`src/rtl/spi_pkg.sv`:
```
// Shared types and defaults for the mode-3 SPI master.
package spi_pkg;

  localparam int SPI_FRAME_BITS_DEF = 32;
  localparam int SPI_CLK_DIV_DEF    = 8;

  // Mode 3: SCK idles high, data sampled on the rising edge.
  localparam logic SPI_CPOL = 1'b1;
  localparam logic SPI_CPHA = 1'b1;

  typedef enum logic [2:0] {
    ST_IDLE,
    ST_SETUP,
    ST_SHIFT,
    ST_HOLD,
    ST_GAP
  } spi_state_e;

endpackage

```
`src/rtl/spi_clk_div.sv`:
```
// Half-period tick generator: one-cycle tick every CLK_DIV enabled cycles.
module spi_clk_div
  import spi_pkg::*;
#(
  parameter int CLK_DIV = SPI_CLK_DIV_DEF
) (
  input  logic clk_i,
  input  logic srst_i,
  input  logic en_i,
  input  logic clr_i,
  output logic tick_o
);

  localparam int CW = $clog2(CLK_DIV);
  localparam logic [CW-1:0] CNT_LAST = CW'(CLK_DIV - 1);

  logic [CW-1:0] cnt_q, cnt_d;

  always_comb begin
    cnt_d = cnt_q;
    if (clr_i) begin
      cnt_d = '0;
    end else if (en_i) begin
      cnt_d = (cnt_q == CNT_LAST) ? '0 : cnt_q + 1'b1;
    end
  end

  // A clear restarts the phase, so it also suppresses a coincident tick.
  assign tick_o = en_i && !clr_i && (cnt_q == CNT_LAST);

  always_ff @(posedge clk_i) begin
    if (srst_i) begin
      cnt_q <= '0;
    end else begin
      cnt_q <= cnt_d;
    end
  end

endmodule

```
`src/rtl/spi_master.sv`:
```
// SPI master, mode 3 (CPOL=1, CPHA=1), MSB first, fixed FRAME_BITS per SSEL-low frame.
// Define SPI_MASTER_LOOPBACK_EN to feed the receive shifter from MOSI instead of MISO.
module spi_master
  import spi_pkg::*;
#(
  parameter int FRAME_BITS = SPI_FRAME_BITS_DEF,
  parameter int CLK_DIV    = SPI_CLK_DIV_DEF
) (
  input  logic                  CLK,
  input  logic                  RST,
  input  logic                  START,
  input  logic [FRAME_BITS-1:0] TX_DATA,
  output logic [FRAME_BITS-1:0] RX_DATA,
  output logic                  BUSY,
  output logic                  DONE,
  output logic                  SCK,
  output logic                  SSEL,
  output logic                  MOSI,
  input  logic                  MISO
);

  localparam int BW = $clog2(FRAME_BITS + 1);
  localparam logic [BW-1:0] BIT_LAST = BW'(FRAME_BITS);

  spi_state_e            state_q, state_d;
  logic [FRAME_BITS-1:0] tx_sh_q, tx_sh_d;
  logic [FRAME_BITS-1:0] rx_sh_q, rx_sh_d;
  logic [FRAME_BITS-1:0] rx_data_q, rx_data_d;
  logic [BW-1:0]         bit_cnt_q, bit_cnt_d;
  logic                  sck_q, sck_d;
  logic                  ssel_q, ssel_d;
  logic                  mosi_q, mosi_d;
  logic                  done_q, done_d;
  logic                  tick;
  logic                  accept;
  logic                  rx_bit;

  assign accept = (state_q == ST_IDLE) && START;

  spi_clk_div #(
    .CLK_DIV(CLK_DIV)
  ) u_clk_div (
    .clk_i (CLK),
    .srst_i(RST),
    .en_i  (BUSY),
    .clr_i (accept),
    .tick_o(tick)
  );

`ifdef SPI_MASTER_LOOPBACK_EN
  logic unused_miso;
  assign unused_miso = MISO;
  assign rx_bit      = mosi_q;
`else
  assign rx_bit = MISO;
`endif

  always_ff @(posedge CLK) begin
    if (RST) begin
      state_q   <= ST_IDLE;
      tx_sh_q   <= '0;
      rx_sh_q   <= '0;
      rx_data_q <= '0;
      bit_cnt_q <= '0;
      sck_q     <= SPI_CPOL;
      ssel_q    <= 1'b1;
      mosi_q    <= 1'b0;
      done_q    <= 1'b0;
    end else begin
      state_q   <= state_d;
      tx_sh_q   <= tx_sh_d;
      rx_sh_q   <= rx_sh_d;
      rx_data_q <= rx_data_d;
      bit_cnt_q <= bit_cnt_d;
      sck_q     <= sck_d;
      ssel_q    <= ssel_d;
      mosi_q    <= mosi_d;
      done_q    <= done_d;
    end
  end

  // SHIFT keeps the trailing high half-period after the last rise before HOLD.
  always_comb begin
    state_d = state_q;
    unique case (state_q)
      ST_IDLE:  if (START) state_d = ST_SETUP;
      ST_SETUP: if (tick) state_d = ST_SHIFT;
      ST_SHIFT: if (tick && sck_q && (bit_cnt_q == BIT_LAST)) state_d = ST_HOLD;
      ST_HOLD:  if (tick) state_d = ST_GAP;
      ST_GAP:   if (tick) state_d = ST_IDLE;
      default:  state_d = ST_IDLE;
    endcase
  end

  always_comb begin
    tx_sh_d   = tx_sh_q;
    rx_sh_d   = rx_sh_q;
    rx_data_d = rx_data_q;
    bit_cnt_d = bit_cnt_q;
    sck_d     = sck_q;
    ssel_d    = ssel_q;
    mosi_d    = mosi_q;
    done_d    = 1'b0;
    unique case (state_q)
      ST_IDLE: begin
        sck_d = SPI_CPOL;
        if (START) begin
          tx_sh_d   = TX_DATA;
          rx_sh_d   = '0;
          bit_cnt_d = '0;
          ssel_d    = 1'b0;
          mosi_d    = TX_DATA[FRAME_BITS-1];
        end
      end
      ST_SETUP: begin
        // First fall: the MSB is already on MOSI.
        if (tick) sck_d = 1'b0;
      end
      ST_SHIFT: begin
        if (tick) begin
          if (!sck_q) begin
            sck_d     = 1'b1;
            rx_sh_d   = {rx_sh_q[FRAME_BITS-2:0], rx_bit};
            bit_cnt_d = bit_cnt_q + 1'b1;
          end else if (bit_cnt_q != BIT_LAST) begin
            sck_d   = 1'b0;
            tx_sh_d = {tx_sh_q[FRAME_BITS-2:0], 1'b0};
            mosi_d  = tx_sh_q[FRAME_BITS-2];
          end
        end
      end
      ST_HOLD: begin
        if (tick) begin
          ssel_d    = 1'b1;
          mosi_d    = 1'b0;
          done_d    = 1'b1;
          rx_data_d = rx_sh_q;
        end
      end
      ST_GAP: begin
      end
      default: begin
      end
    endcase
  end

  assign RX_DATA = rx_data_q;
  assign BUSY    = (state_q != ST_IDLE);
  assign DONE    = done_q;
  assign SCK     = sck_q;
  assign SSEL    = ssel_q;
  assign MOSI    = mosi_q;

endmodule
```
`config.mk`:
```
export PLATFORM = ihp-sg13g2
export DESIGN_NAME = spi_master
export DESIGN_NICKNAME = d
export VERILOG_FILES = /design/src/rtl/spi_pkg.sv /design/src/rtl/spi_clk_div.sv /design/src/rtl/spi_master.sv
export SDC_FILE = /design/constraint.sdc
export NUM_CORES = 1
export LEC_CHECK = 0
export BUFFER_PORTS_ARGS = -buffer_cell sg13g2_buf_2
export CAP_MARGIN = 20
export CORE_MARGIN = 25
export CORE_UTILIZATION = 49
export DETAILED_ROUTE_END_ITERATION = 8
export PLACE_DENSITY_LB_ADDON = 0.25
export SLEW_MARGIN = 20
export SYNTH_ARGS = -nofsm -noshare
export SYNTH_HDL_FRONTEND = slang
export SYNTH_SLANG_ARGS = --single-unit
```
`constraint.sdc`:
```
create_clock -name CLK -period 1.3 [get_ports CLK]
set_input_delay 0.325 -clock CLK [delete_from_list [all_inputs] [get_ports CLK]]
set_output_delay 0.325 -clock CLK [all_outputs]
set_load 0.01 [all_outputs]
```
`ihp-sg13g2_excerpts/config.mk`:
```
# Some lines of ihp-sg13g2/config.mk
# The design's config.mk overrides what is set with ?=.
export DONT_USE_CELLS += \
sg13g2_lgcp_1 \
sg13g2_sighold \
sg13g2_slgcp_1 \
sg13g2_dfrbp_2
export CORE_MARGIN ?= 17.5
export PLACE_DENSITY ?= 0.65
export MIN_ROUTING_LAYER    ?= Metal2
export MAX_ROUTING_LAYER    ?= Metal5
```
`ihp-sg13g2_excerpts/tech.lef`:
```
# Some lines of ihp-sg13g2/lef/sg13g2_tech.lef
LAYER Metal2
  TYPE ROUTING ;
  DIRECTION VERTICAL ;
  PITCH 0.48 ;
  WIDTH 0.20 ;
END Metal2
LAYER Metal3
  TYPE ROUTING ;
  DIRECTION HORIZONTAL ;
  PITCH 0.42 ;
  WIDTH 0.20 ;
END Metal3
LAYER Metal4
  TYPE ROUTING ;
  DIRECTION VERTICAL ;
  PITCH 0.48 ;
  WIDTH 0.20 ;
END Metal4
LAYER Metal5
  TYPE ROUTING ;
  DIRECTION HORIZONTAL ;
  PITCH 0.42 ;
  WIDTH 0.20 ;
END Metal5
# Some lines of ihp-sg13g2/lef/sg13g2_stdcell.lef
SITE CoreSite
  CLASS CORE ;
  SIZE 0.48 BY 3.78 ;
END CoreSite
```
`ihp-sg13g2_excerpts/setRC.tcl`:
```
# Some lines of ihp-sg13g2/setRC.tcl
# kohm/um and pF/um, for estimates until the routed wires are extracted.
set_layer_rc -layer Metal2 -resistance 2.53519E-03 -capacitance 1.69121E-04
set_layer_rc -layer Metal3 -resistance 1.54329E-03 -capacitance 1.82832E-04
set_layer_rc -layer Metal4 -resistance 6.31424E-04 -capacitance 1.66454E-04
set_layer_rc -layer Metal5 -resistance 6.84051E-04 -capacitance 8.57431E-05
set_wire_rc -signal -resistance 2.07259E-03 -capacitance 1.73072E-04
set_wire_rc -clock -resistance 2.48603E-03 -capacitance 1.44812E-04
```
`ihp-sg13g2_excerpts/cells.lib`:
```
/* An excerpt, not the whole library; the values are those that the flow read. It holds, for a
   selection of cell families, the type with the most instances after synthesis (run 1). It also
   covers part of the worst setup path after synthesis (run 1). Some of that path's arcs have their
   delay table, with only the index points near the path's slews and loads. Where several tables fit
   an arc's edges, the slowest sets its delay; tables that set no delay on this path are left out.
   Other cells, attributes and tables are omitted. */
/* ihp-sg13g2/lib/sg13g2_stdcell_typ_1p20V_25C.lib */
library (sg13g2_stdcell_typ_1p20V_25C) {
  delay_model : table_lookup;
  capacitive_load_unit (1,pf);
  leakage_power_unit : "1pW";
  time_unit : "1ns";
  voltage_unit : "1V";
  nom_temperature : 25;
  nom_voltage : 1.2;
  operating_conditions (sg13g2_stdcell_typ_1p20V_25C) {
    process : 1;
    temperature : 25;
    voltage : 1.2;
  }
  lu_table_template (TIMING_DELAY_7x7ds1) {
    variable_1 : input_net_transition;
    variable_2 : total_output_net_capacitance;
  }
  cell (sg13g2_a21oi_1) {
    area : 9.072;
    cell_leakage_power : 114.477;
    pin (Y) {
      direction : "output";
      function : "!((A1*A2)+B1)";
    }
    pin (A1) {
      direction : "input";
      capacitance : 0.00301392;
    }
    pin (A2) {
      direction : "input";
      capacitance : 0.00304949;
    }
    pin (B1) {
      direction : "input";
      capacitance : 0.00287829;
    }
  }
  cell (sg13g2_a21oi_2) {
    area : 14.5152;
    pin (Y) {
      direction : "output";
      function : "!((A1*A2)+B1)";
      timing () {
        related_pin : "A2";
        timing_sense : negative_unate;
        timing_type : combinational;
        cell_fall (TIMING_DELAY_7x7ds1) {
          index_1 ("0.0966, 0.174, 0.3294");
          index_2 ("0.001, 0.0468, 0.078");
          values ( \
            "0.0687005, 0.175312, 0.239961", \
            "0.0866366, 0.20758, 0.274904", \
            "0.11129, 0.26087, 0.336004" \
          );
        }
      }
    }
    pin (A1) {
      direction : "input";
      capacitance : 0.00581304;
    }
    pin (A2) {
      direction : "input";
      capacitance : 0.00608028;
    }
    pin (B1) {
      direction : "input";
      capacitance : 0.00564011;
    }
  }
  cell (sg13g2_buf_8) {
    area : 23.5872;
    pin (X) {
      direction : "output";
      function : "A";
      timing () {
        related_pin : "A";
        timing_sense : positive_unate;
        timing_type : combinational;
        cell_fall (TIMING_DELAY_7x7ds1) {
          index_1 ("0.0186, 0.0966");
          index_2 ("0.001, 0.1872");
          values ( \
            "0.0630408, 0.128584", \
            "0.100198, 0.166951" \
          );
        }
      }
    }
    pin (A) {
      direction : "input";
      capacitance : 0.00856578;
    }
  }
  cell (sg13g2_dfrbpq_1) {
    area : 48.9888;
    cell_leakage_power : 510.516;
    pin (Q) {
      direction : "output";
      function : "IQ";
      timing () {
        related_pin : "CLK";
        timing_sense : non_unate;
        timing_type : rising_edge;
        cell_fall (TIMING_DELAY_7x7ds1) {
          index_1 ("0.0186, 0.0966");
          index_2 ("0.001, 0.0234");
          values ( \
            "0.154285, 0.209118", \
            "0.191894, 0.246853" \
          );
        }
      }
    }
    pin (CLK) {
      direction : "input";
      capacitance : 0.00276968;
    }
    pin (D) {
      direction : "input";
      capacitance : 0.00141962;
    }
    pin (RESET_B) {
      direction : "input";
      capacitance : 0.00508666;
    }
    ff (IQ,IQN) {
      clear : "RESET_B'";
      clocked_on : "CLK";
      next_state : "D";
    }
  }
  cell (sg13g2_mux2_1) {
    area : 18.144;
    pin (X) {
      direction : "output";
      function : "(!S*A0)+(S*A1)";
      timing () {
        related_pin : "S";
        timing_sense : negative_unate;
        timing_type : combinational;
        when : "(A0 * !A1)";
        cell_fall (TIMING_DELAY_7x7ds1) {
          index_1 ("0.0186, 0.0966, 0.174");
          index_2 ("0.001, 0.0234");
          values ( \
            "0.138607, 0.204684", \
            "0.171992, 0.237997", \
            "0.193266, 0.259153" \
          );
        }
      }
    }
    pin (A0) {
      direction : "input";
      capacitance : 0.00278055;
    }
    pin (A1) {
      direction : "input";
      capacitance : 0.00288461;
    }
    pin (S) {
      direction : "input";
      capacitance : 0.00505031;
    }
  }
  cell (sg13g2_nand3_1) {
    area : 9.072;
    cell_leakage_power : 87.1848;
    pin (Y) {
      direction : "output";
      function : "!(A*B*C)";
    }
    pin (A) {
      direction : "input";
      capacitance : 0.00287977;
    }
    pin (B) {
      direction : "input";
      capacitance : 0.00300949;
    }
    pin (C) {
      direction : "input";
      capacitance : 0.00297917;
    }
  }
}
```
## Word level (Yosys, flattened, before mapping)

Index checks and enable logic that the tools add are counted.

- Output and inout bits: 37
- Register bits after elaboration: 111
- Word-level logic and storage cells: 84

- Equality and inequality tests: 16
- Mux-type cells: 34
- Bitwise gates (word level): 1
- Reductions and logical operators: 21
- Add/sub/neg operators: 2

Operators with widths:

| operator | number |
|---|---|
| 2-to-1 mux 31 bit | 4 |
| 2-to-1 mux 32 bit | 3 |
| case mux 32 bit (2 select lines) | 1 |
| case mux 31 bit (2 select lines) | 1 |
| 2-to-1 mux 3 bit | 6 |
| 2-to-1 mux 6 bit | 3 |
| != test 2 bit (second input constant) | 9 |
| case mux 3 bit (5 select lines) | 1 |
| case mux 6 bit (2 select lines) | 1 |
| 2-to-1 mux 1 bit | 11 |
| AND reduction 5 bit | 2 |
| nonzero test 3 bit | 3 |
| adder 6 x 1 -> 6 bit (second input constant) | 1 |
| == test 3 x 2 -> 1 bit (second input constant) | 2 |
| == test 3 bit (second input constant) | 2 |
| == test 6 bit (second input constant) | 1 |
| != test 6 bit (second input constant) | 1 |
| case mux 1 bit (3 select lines) | 2 |
| AND reduction 3 bit | 2 |
| AND reduction 6 bit | 1 |
| logical AND 1 bit | 5 |
| AND reduction 4 bit | 1 |
| nonzero test 2 bit | 2 |
| OR reduction 2 bit | 2 |
| 7 further kinds | 7 |

## Logic depth before layout (Yosys ltp)

Gate-level depths: netlist (run 1).

- Depth after elaboration: 9
- Gate-level depth with buffers: 8

## By module

Synthesis (run 1) repeated with hierarchy kept, for this count alone.

- Cells, all modules: 613
- Area total of the unflattened synthesis: 10429.1 sq um

By module, submodules not included:

| module | area an instance (sq um) | times used | sequential area each (sq um) | cells an instance |
|---|---|---|---|---|
| spi_master | 10166.0 | 1 | 5290.8 | 599 |
| spi_clk_div | 263.1 | 1 | 147.0 | 14 |

## Worst setup path before layout (run 1)

Ideal clock, no wire load.

- Path type: register to register
- From: register bit_cnt_q[1]
- To: register tx_sh_q[10]
- Arrival time: 969 ps
- Path buffers: 2
- Data required time: 1178 ps
- Cell stages (with the launch flop): 7
- Slack: 209 ps
- Path through: dfrbpq_1 buf_8 nor4_2 a21oi_2 a21oi_2 buf_8 mux2_1

- Cells in the longest elaborated chain, start to end: 3

RTL lines:

| element | line | RTL |
|---|---|---|
| start: declaration | spi_master.sv:29 | `logic [BW-1:0] bit_cnt_q, bit_cnt_d;` |
| start signal: assignment | spi_master.sv:74 | `bit_cnt_q <= bit_cnt_d;` |
| != test 6 bit | spi_master.sv:125 | `end else if (bit_cnt_q != BIT_LAST) begin` |
| != test 2 bit (no source line) | n/a |  |
| AND reduction 5 bit (no source line) | n/a |  |
| end signal: assignment | spi_master.sv:71 | `tx_sh_q <= tx_sh_d;` |
| end: declaration | spi_master.sv:26 | `logic [FRAME_BITS-1:0] tx_sh_q, tx_sh_d;` |

No other way between the ends.
A chain may end at the register's enable or synchronous reset.

## Worst setup path after layout (run 1)

- From: register u_clk_div.cnt_q[2]
- To: register rx_sh_q[10]

- Cells in the longest elaborated chain, start to end: 4

RTL lines:

| element | line | RTL |
|---|---|---|
| start: declaration | spi_clk_div.sv:17 | `logic [CW-1:0] cnt_q, cnt_d;` |
| start signal: assignment | spi_clk_div.sv:35 | `cnt_q <= cnt_d;` |
| == test 3 bit | spi_clk_div.sv:29 | `assign tick_o = en_i && !clr_i && (cnt_q == CNT_LAST);` |
| logical AND 1 bit | spi_clk_div.sv:29 |  |
| != test 2 bit (no source line) | n/a |  |
| AND reduction 4 bit (no source line) | n/a |  |
| end signal: assignment | spi_master.sv:72 | `rx_sh_q <= rx_sh_d;` |
| end: declaration | spi_master.sv:27 | `logic [FRAME_BITS-1:0] rx_sh_q, rx_sh_d;` |

No other way between the ends.

## Use of the excerpt's cells after synthesis (run 1)

Cells by type:

| cell | number | area of all instances (sq um) |
|---|---|---|
| dfrbpq_1 | 111 | 5437.8 |
| nand3_1 | 100 | 907.2 |
| a21oi_1 | 79 | 716.7 |
| a21oi_2 | 32 | 464.5 |
| mux2_1 | 31 | 562.5 |
| buf_8 | 12 | 283.0 |
| other types (27) | 297 | 2843.1 |
| all cells | 662 | 11214.7 |

## Cell delays on the worst setup path before layout (run 1)

Ideal clock, no wire load.

- Path type: register to register
- Clock arrival at the launching flip-flop: 0.0000 ns

Arcs:

| cell | pins | edge in and out | input transition (ns) | fanout | output load (pF) | cell delay (ns) |
|---|---|---|---|---|---|---|
| dfrbpq_1 | CLK -> Q | rise -> fall | 0.0000 | 1 | 0.0084 | 0.1635 |
| buf_8 | A -> X | fall -> fall | 0.0358 | 7 | 0.0219 | 0.0786 |
| nor4_2 | A -> Y | fall -> rise | 0.0244 | 3 | 0.0124 | 0.1814 |
| a21oi_2 | A2 -> Y | rise -> fall | 0.1668 | 2 | 0.0087 | 0.1051 |
| a21oi_2 | A2 -> Y | fall -> rise | 0.0615 | 4 | 0.0312 | 0.1571 |
| buf_8 | A -> X | rise -> rise | 0.1551 | 10 | 0.0510 | 0.1325 |
| mux2_1 | S -> X | rise -> fall | 0.0441 | 1 | 0.0014 | 0.1508 |

- Arrival time: 0.9690 ns
- Data required time: 1.1782 ns
- Slack: 0.2092 ns

==> flow_summary.toml, run 1 <==
[yosys]
ys_ff_latch = 111
yosysSeqAreaShare_pct = 48.5
netlist_instances = 662
synth_warnings = 1
syn-cell-area_um2 = 11200
syn_avg_cell_area_um2 = 16.9
synth_ff_type = "dfrbpq_1"
yosysUniqueCellTypes = 33

[finish]
final_core_util_pct = 61.9
drive_gt1_share_pct = 22.4
stdcell_count = 910
layout.cells.most_common = "tiehi"
final_cell_mix = "tiehi, dfrbpq_1, nand3_1, buf_2, a21oi_1"
nets = 947
syn_to_final_growth_pct = 22.7
fill_cells = 1196
antenna_cells = 0

[setup_path]
critPathCaptureType = "flop"
required_ps = 1470
rrSetupSlack_ps = 80
arrival_ps = 1390
crit_path_max_fanout = 8
critPathKind = "flop to flop"
cp-start-kind = "flop"
critPathLaunch = "u_clk_div.cnt_q[2]"
worstRegToRegCells = 7
regToRegEndpoint = "rx_sh_q[10]"
rr_startpoint = "u_clk_div.cnt_q[2]"

[timing]
tns_ps = 0
max_clock_freq_mhz = 818
worst_slack_ps = 77.7
tightest_slew_ps = 237
setup_viol = 0
skew_ps = 4.23
slew_viol_final = 0
rsz0062_at_grt = "no"
relSlewSlack_pct = 90.6
fin_crit_sh_pct = 94.0
finalCriticalPeriod_ps = 1220
drv_fanout = 1
hold_viol = 0

[detailed_routing]
post_drt_wl_per_cell_um = 22.6
wl_metal2_um = 11100
route.metal3.wl_um = 9060
first_iter_violations = 212
metal4_length_um = 361
wl_um = 20500
drtAntennaViolNets = 0
drt_pre_antenna_iters = 4
vias = 5160
drc = 0
avgViaCountPerCell = 5.67

[worst_hold_path]
hold_end = "rx_sh_q[0]"
hp-start = "MISO"
hold_class = "input port to flop"
hold_depth = 4

[clocking]
cts.path.max_buffers = 2
htreeDepth = 4
clkTransAtPathRegs_ps = 30
cts_buffers = 17
cts_tree = "done"
cts_sinks = 111
root_buffer = "buf_8"
clk_latency_ps = 300

[global_routing]
grt_pass1_vias = 5389
track_usage_pct = 6.98
grt_max_degree = 17
grt_pass1_wl_um = 33100
grt_antenna_before_repair = 0
grt_overflow = 0

[status]
status = "complete, but fails checks"
violations = "max-fanout violations"

[job]
drv_cap = 0

[floorplan]
placementRows = 39
die_area_um2 = 40500
start_util_pct = 50.5
io_pins = 73
taps = 0
core_um2 = 22200
fp.dieW_um = 201
dieHeight_um = 201

[pwr]
power.leakage_nw = 598
vdd_ir_drop_max_uv = 5280
powerDensity_nw_per_um2 = 578

[place]
hpwl_um = 16000
io_buffers = 72
place_ws_ps = 38.0
place.gp.congestion = 0.486
dp.cells = 891
==> worst max-delay path, cell delays in order, from the launching register on <==
cell,delay [ps]
dfrbpq_1,250
and3_1,160
nand4_1,130
buf_4,120
buf_4,100
buf_1,130
a21o_1,130
a21oi_1,70
==> per-layer routing <==
metal | GRT usage, % | up-vias | share of wire [%]
Metal5 | 0 | - | 0
Metal1 | - | 2789 | -
Metal3 | 11.0 | 67 | 44
Metal4 | 0 | 0 | 1.8
Metal2 | 17.6 | 2304 | 54
==> sequential cells by signal, indices dropped and copies added (netlist names) <==
signal and count:
DONE 1, rx_sh_q 32, bit_cnt_q 6, MOSI 1, state_q 3, SSEL 1
SCK 1, tx_sh_q 31, RX_DATA 32, u_clk_div.cnt_q 3
==> metrics by stage <==
step	area [um^2]	hold WS, ps	total power, W
CTS	13700	266	0.00801
detailed placement	13000	298	0.00520
finish	13800	277	0.00795
global placement	13000	289	0.00518
floorplan	12000	275	0.00505
global route	13800	281	0.00817
==> where the power goes <==
part           switching [W]  total, W  internal, W
Clock               0.000938   0.00278      0.00184
Combinational       0.000238  0.000437     0.000199
Sequential         0.0000259   0.00473      0.00470
Total                0.00120   0.00795      0.00675
==> synth_stat cells (all sizes together), types with 5 or more instances <==
cell    instances  area share [%]
a21o           35             4.0
a21oi         111              11
buf            72             7.4
dfrbpq        111              48
inv            12            0.58
mux2           31             5.0
nand2          70             5.5
nand3         100             8.1
nand4           5            0.49
nor2           10            0.68
nor2b          35             2.9
nor3            9            0.79
o21ai          35             2.8
==> cell type report <==
| cell class | count | area, um^2 | area share, % |
|---|---|---|---|
| Timing Repair Buffer | 192 | 1810 | 13.2 |
| Clock inverter | 1 | 5.44 | 0.0396 |
| Multi-Input combinational cell | 466 | 4880 | 35.5 |
| Clock buffer | 17 | 749 | 5.45 |
| Tie cell | 111 | 806 | 5.85 |
| Inverter | 12 | 65.3 | 0.475 |
| Sequential cell | 111 | 5440 | 39.5 |
==> repair_timing <==
item                                    CTS  global route
hold buffers                              0             0
endpoints found under the setup margin    1            24
cloned                                    0             0
pin swaps                                 0             1
setup buffers                             0             1
resized for setup                         2             3
==> worst max-delay path by stage <==
stage,endpoint,slack [ps],depth (start not counted)
2_1_floorplan,tx_sh_q[10],210,6
3_3_place_gp,tx_sh_q[29],120,6
3_5_place_dp,tx_sh_q[25],40,7
4_1_cts,BUSY,10,4
5_1_grt,BUSY,4,4
6_report,rx_sh_q[10],80,7
==> cell families (layout without fill, tap and decap cells) <==
logic type / after synthesis / count (layout) / synth area share (%)
other cells: 1 / 111 / 0.0647
buf+inv: 84 / 222 / 7.94
compound gates: 187 / 187 / 18.0
mux: 31 / 31 / 5.02
flops: 111 / 111 / 48.5
xor+xnor: 1 / 1 / 0.129
simple gates: 247 / 247 / 20.3
Power figures use the tool's default switching activity.
==> inputs of run 2 (changes only) <==
--- a/config.mk
+++ b/config.mk
@@ -7,7 +7,6 @@
 export LEC_CHECK = 0
 export BUFFER_PORTS_ARGS = -buffer_cell sg13g2_buf_2
 export CAP_MARGIN = 20
-export CORE_MARGIN = 25
 export CORE_UTILIZATION = 49
 export DETAILED_ROUTE_END_ITERATION = 8
 export PLACE_DENSITY_LB_ADDON = 0.25
==> constraint.sdc (replaced) <==
create_clock -name CLK -period 1.2 [get_ports CLK]
set_input_delay 0.3 -clock CLK [delete_from_list [all_inputs] [get_ports CLK]]
set_output_delay 0.3 -clock CLK [all_outputs]
set_load 0.01 [all_outputs]
==> run 2 against run 1 <==
  * Combinational power is 9.8% higher
  * Largest power group unchanged
  * Critical path depth is 3 lower
  * Final area is 1.3% higher
  * Register-to-register slack hardly changed
  * Critical path type is now flop to output port
  * Global-route usage is 1.2 points higher
  * The flow still finishes with violations (max-fanout violations)
  * Final cell count is 1.4% higher
  * Core utilization is 0.79 points higher
  * Setup slack worse by 21 ps
==> flow_summary.toml, run 2 (synthesis results as in run 1) <==
[detailed_routing]
drc = 0
drt_pre_antenna_iters = 4
wl_um = 20100
drtAntennaViolNets = 0
metal4_length_um = 647
route.metal3.wl_um = 8650
vias = 5210
avgViaCountPerCell = 5.64
wl_metal2_um = 10800
first_iter_violations = 300
post_drt_wl_per_cell_um = 21.8

[setup_path]
cp-start-kind = "flop"
crit_buf_inv = 3
critPathKind = "flop to output port"
crit_path_max_fanout = 4
worstPathCellList = "nor3_2 -> buf_2 -> inv_4 -> buf_8"
rr_startpoint = "bit_cnt_q[1]"
critPathLaunch = "state_q[1]"
slowest_delay_ps = 200
critical_path.top_delay_family = "buffers and inverters"
cp_slowest_cell = "dfrbpq_2"
arrival_ps = 840
required_ps = 900
critPathCaptureType = "output port"

[timing]
fin_crit_sh_pct = 95.3
max_clock_freq_mhz = 874
relSlewSlack_pct = 91.7
finalCriticalPeriod_ps = 1140
hold_viol = 0
tns_ps = 0
slew_viol_final = 0
drv_fanout = 1
tightest_slew_ps = 208
setup_viol = 0
skew_ps = 3.99

[finish]
syn_to_final_growth_pct = 24.3
final_cell_mix = "tiehi, dfrbpq_1, buf_2, nand3_1, a21oi_1"
drive_gt1_share_pct = 24.3
layout.cells.most_common = "tiehi"
antenna_cells = 0
nets = 960
final_core_util_pct = 62.7

[clocking]
cts_sinks = 111
htreeDepth = 4
cts_buffers = 17
root_buffer = "buf_8"
ctsHoldBuffers = 0
cts.path.max_buffers = 2
cts_tree = "done"
clk_latency_ps = 300
clkTransAtPathRegs_ps = 30

[floorplan]
fp.dieW_um = 186
core_um2 = 22200
io_pins = 73
start_util_pct = 50.5
die_area_um2 = 34700
placementRows = 39
taps = 0
dieHeight_um = 186

[pwr]
vdd_ir_drop_max_uv = 22800
power_w = 0.00862
power.leakage_nw = 597
powerDensity_nw_per_um2 = 618

[global_routing]
grt_max_degree = 17
grt_overflow = 0
grt_antenna_before_repair = 0
grt_pass1_vias = 5480
track_usage_pct = 8.19
grt_pass1_wl_um = 33400

[worst_hold_path]
hp-start = "TX_DATA[0]"
hold_class = "input port to flop"

[place]
place.gp.congestion = 0.505
io_buffers = 72
hpwl_um = 15700

[job]
drv_cap = 0

[status]
status = "complete, but fails checks"
violations = "max-fanout violations"
## run 2: cell count changes in the layout (fill, tap and decap cells not counted), sizes merged
cell,previous run,this run
buf,209,222
## run 2: layout make-up
class	instances	area (um^2)
fill	1138	8280
sequential	111	5450
multi-input combinational	466	4890
timing repair buffer	205	1970
tie	111	806
clock buffer	17	749
inverter	12	70.8
clock inverter	1	5.44
## run 2: through the flow
stage	cell area, um^2	instances	hold slack, ps	setup WS (ps)
final	13900	923	264	56.3
after detailed placement	13100	900	290	34.4
after global placement	13100	898	288	71.5
after floorplan	12000	772	275	109
after global routing	13900	923	266	-1.44
after CTS	13900	920	254	16.9
## run 2: repair_timing
item,CTS,global route
endpoints found under the setup margin,1,71
endpoints found under the hold margin,0,0
setup buffers,2,3
cloned,0,0
gates resized for setup,4,17
pin swaps,1,4
## run 2: metal layers
metal | part of all wire (%) | vias to the layer above | GRT usage (%)
Metal4 | 3.2 | 0 | 0.181
Metal1 | - | 2809 | -
Metal2 | 54 | 2284 | 20.3
Metal3 | 43 | 117 | 13.0
Metal5 | 0 | - | 0
## run 2: tightest hold or removal path, delay by kind of cell
kind | cells | cell delay, ps
AND/OR/NAND/NOR | 1 | 40
AO/OA/AOI/OAI | 1 | 80
buffers and inverters | 2 | 110
## run 2: worst paths after layout
path | depth (start not counted) | end | slack, ps
max | 4 | BUSY | 60
min | 4 | tx_sh_q[0] | 260
max reg2reg | 6 | tx_sh_q[10] | 70
min reg2reg | 2 | RX_DATA[18] | 290
## run 2: report_power, final
| part | internal [W] | switching [W] |
|---|---|---|
| sequential | 0.00510 | 0.0000269 |
| combinational | 0.000217 | 0.000263 |
| clock | 0.00200 | 0.00101 |
| total | 0.00731 | 0.00130 |
==> inputs of run 3 (changes only) <==
--- a/config.mk
+++ b/config.mk
@@ -5,6 +5,7 @@
 export SDC_FILE = /design/constraint.sdc
 export NUM_CORES = 1
 export LEC_CHECK = 0
+export ABC_AREA = 1
 export BUFFER_PORTS_ARGS = -buffer_cell sg13g2_buf_2
 export CAP_MARGIN = 20
 export CORE_UTILIZATION = 49
==> run 3 against run 2 <==
  * Clock skew rose by 2.8 ps
  * Final cell count down 0.22%
  * The run ends with max-fanout violations, negative setup slack unresolved
  * Final area is 3.6% lower
  * Clock power is essentially flat
  * Routed wire length decreased by 6.9%
==> flow_summary.toml, run 3 <==
[detailed_routing]
drt_pre_antenna_iters = 4
wl_um = 18700
post_drt_wl_per_cell_um = 20.3
first_iter_violations = 233
drc = 0
avgViaCountPerCell = 5.40
vias = 4969
drtAntennaViolNets = 0

[place]
hpwl_um = 13300
dp.cells = 868
io_buffers = 72
place.gp.congestion = 0.490

[setup_path]
slowest_delay_ps = 200
worstPathCellList = "nor2_2 -> nand2_2 -> buf_2 -> buf_8 -> buf_1 -> nor2b_1 -> a21oi_1 -> nand3_1 -> nand2_1 -> nor2_1"
critPathLaunch = "state_q[0]"
worstRegToRegCells = 10
cp_num_cells = 10
cp_slowest_cell = "dfrbpq_2"
arrival_ps = 1390
regToRegEndpoint = "tx_sh_q[28]"
critical_path.top_delay_family = "simple AND/OR/NAND/NOR gates"
rrSetupSlack_ps = -20
critPathCaptureType = "flop"
cp-start-kind = "flop"
crit_path_max_fanout = 8
endpoint = "tx_sh_q[28]"
crit_buf_inv = 3
critPathKind = "flop to flop"
rr_startpoint = "state_q[0]"
required_ps = 1370

[yosys]
synth_largest_area_cell = "dfrbpq_1"
netlist_instances = 652
syn-cell-area_um2 = 10000
synth_most_common_cell = "nor2_1"
ys_ff_latch = 111
syn_avg_cell_area_um2 = 15.4
synth_area_leaders = "dfrbpq_1, a21oi_1, nor2_1"
yosysUniqueCellTypes = 24
synth_ff_type = "dfrbpq_1"
yosys-top-cells-count = "nor2_1, dfrbpq_1, a21oi_1"
synth_warnings = 1
yosysSeqAreaShare_pct = 54.3
synth_top_area_share_pct = 54.3

[timing]
max_clock_freq_mhz = 818
slew_viol_final = 0
setup_viol = 17
drv_fanout = 1
finalCriticalPeriod_ps = 1220
worst_slack_ps = -22.0
hold_viol = 0
tns_ps = -169
rsz0062_at_grt = "yes"
relSlewSlack_pct = 91.9
fin_crit_sh_pct = 102
skew_ps = 6.80
tightest_slew_ps = 204

[floorplan]
die_area_um2 = 31700
placementRows = 37
fp.dieW_um = 178
taps = 0
start_util_pct = 50.2
io_pins = 73
dieHeight_um = 178
core_um2 = 19900

[finish]
syn_to_final_growth_pct = 34.2
final_cell_mix = "tiehi, dfrbpq_1, nor2_1, a21oi_1, buf_2"
final_core_util_pct = 67.4
layout.cells.most_common = "tiehi"
stdcell_count = 921
nets = 958
drive_gt1_share_pct = 21.8
antenna_cells = 0

[clocking]
cts_tree = "done"
cts_buffers = 17
root_buffer = "buf_8"
cts.path.max_buffers = 2
htreeDepth = 4
clk_latency_ps = 300
cts_sinks = 111
clkTransAtPathRegs_ps = 30

[global_routing]
grt_antenna_before_repair = 0
track_usage_pct = 7.71
grt_pass1_vias = 4827
grt_pass1_wl_um = 28900
grt_overflow = 0
grt_max_degree = 17

[pwr]
power_w = 0.0138
power.leakage_nw = 503
powerDensity_nw_per_um2 = 1030
vdd_ir_drop_max_uv = 34200

[worst_hold_path]
hold_class = "input port to flop"

[status]
violations = "max-fanout violations, negative setup slack"
status = "complete, but fails checks"

[job]
drv_cap = 0
[run 3: layer usage]
| metal | vias up | part of all wire [%] | routed length (um) | track usage, % |
|---|---|---|---|---|
| Metal5 | - | 0.0053 | 1 | 0 |
| Metal4 | 2 | 2.4 | 457 | 0.0714 |
| Metal3 | 114 | 40 | 7410 | 11.4 |
| Metal2 | 2201 | 58 | 10900 | 20.3 |
| Metal1 | 2652 | - | - | - |
[run 3: cell type report]
type	instances	area [um^2]
multi-input cells	441	3880
repair buffers	188	2230
flip-flops and latches	111	5450
clock inverters	1	5.44
inverters	52	325
fillers	970	6500
tie cells	111	806
clock buffers	17	749
[run 3: worst reg2reg max path: stages (launching register included)]
cell and delay (ps):
dfrbpq_2 200, nor2_2 90, nand2_2 170, buf_2 140, buf_8 90, buf_1 100
nor2b_1 70, a21oi_1 40, nand3_1 50, nand2_1 50, nor2_1 90
[run 3: worst min-delay path by stage]
stage / to / cells past startpoint / from
global placement: RX_DATA[27] / 2 / RX_DATA[27]
CTS: rx_sh_q[0] / 3 / MISO
floorplan: bit_cnt_q[4] / 2 / bit_cnt_q[4]
finish: rx_sh_q[0] / 3 / MISO
global route: rx_sh_q[0] / 3 / MISO
detailed placement: RX_DATA[3] / 2 / RX_DATA[3]
[run 3: stage by stage]
stage	setup WS [ps]	hold WS (ps)	cell area (um^2)
global placement	-78.6	275	11800
finish	-22.0	197	13400
detailed placement	-70.3	278	11800
CTS	-7.22	188	12800
global route	-117	191	13400
floorplan	171	272	10800
[run 3: repair_timing]
item,in CTS,in global routing
setup buffers,13,26
hold buffers,0,0
resized for setup,19,74
endpoints found under the setup margin,86,103
gates cloned,0,0
pin swaps,1,30
[run 3: cell families after synthesis]
kind of cell	synth area share (%)
AO/OA/AOI/OAI	15.8
buffers and inverters	8.48
other	0.0725
AND/OR/NAND/NOR	21.3
flip-flops	54.3
[run 3: where the power goes]
part | total [W] | switching, W | internal (W)
sequential | 0.00645 | 0.000353 | 0.00610
clock | 0.00300 | 0.00101 | 0.00200
combinational | 0.00433 | 0.00216 | 0.00218
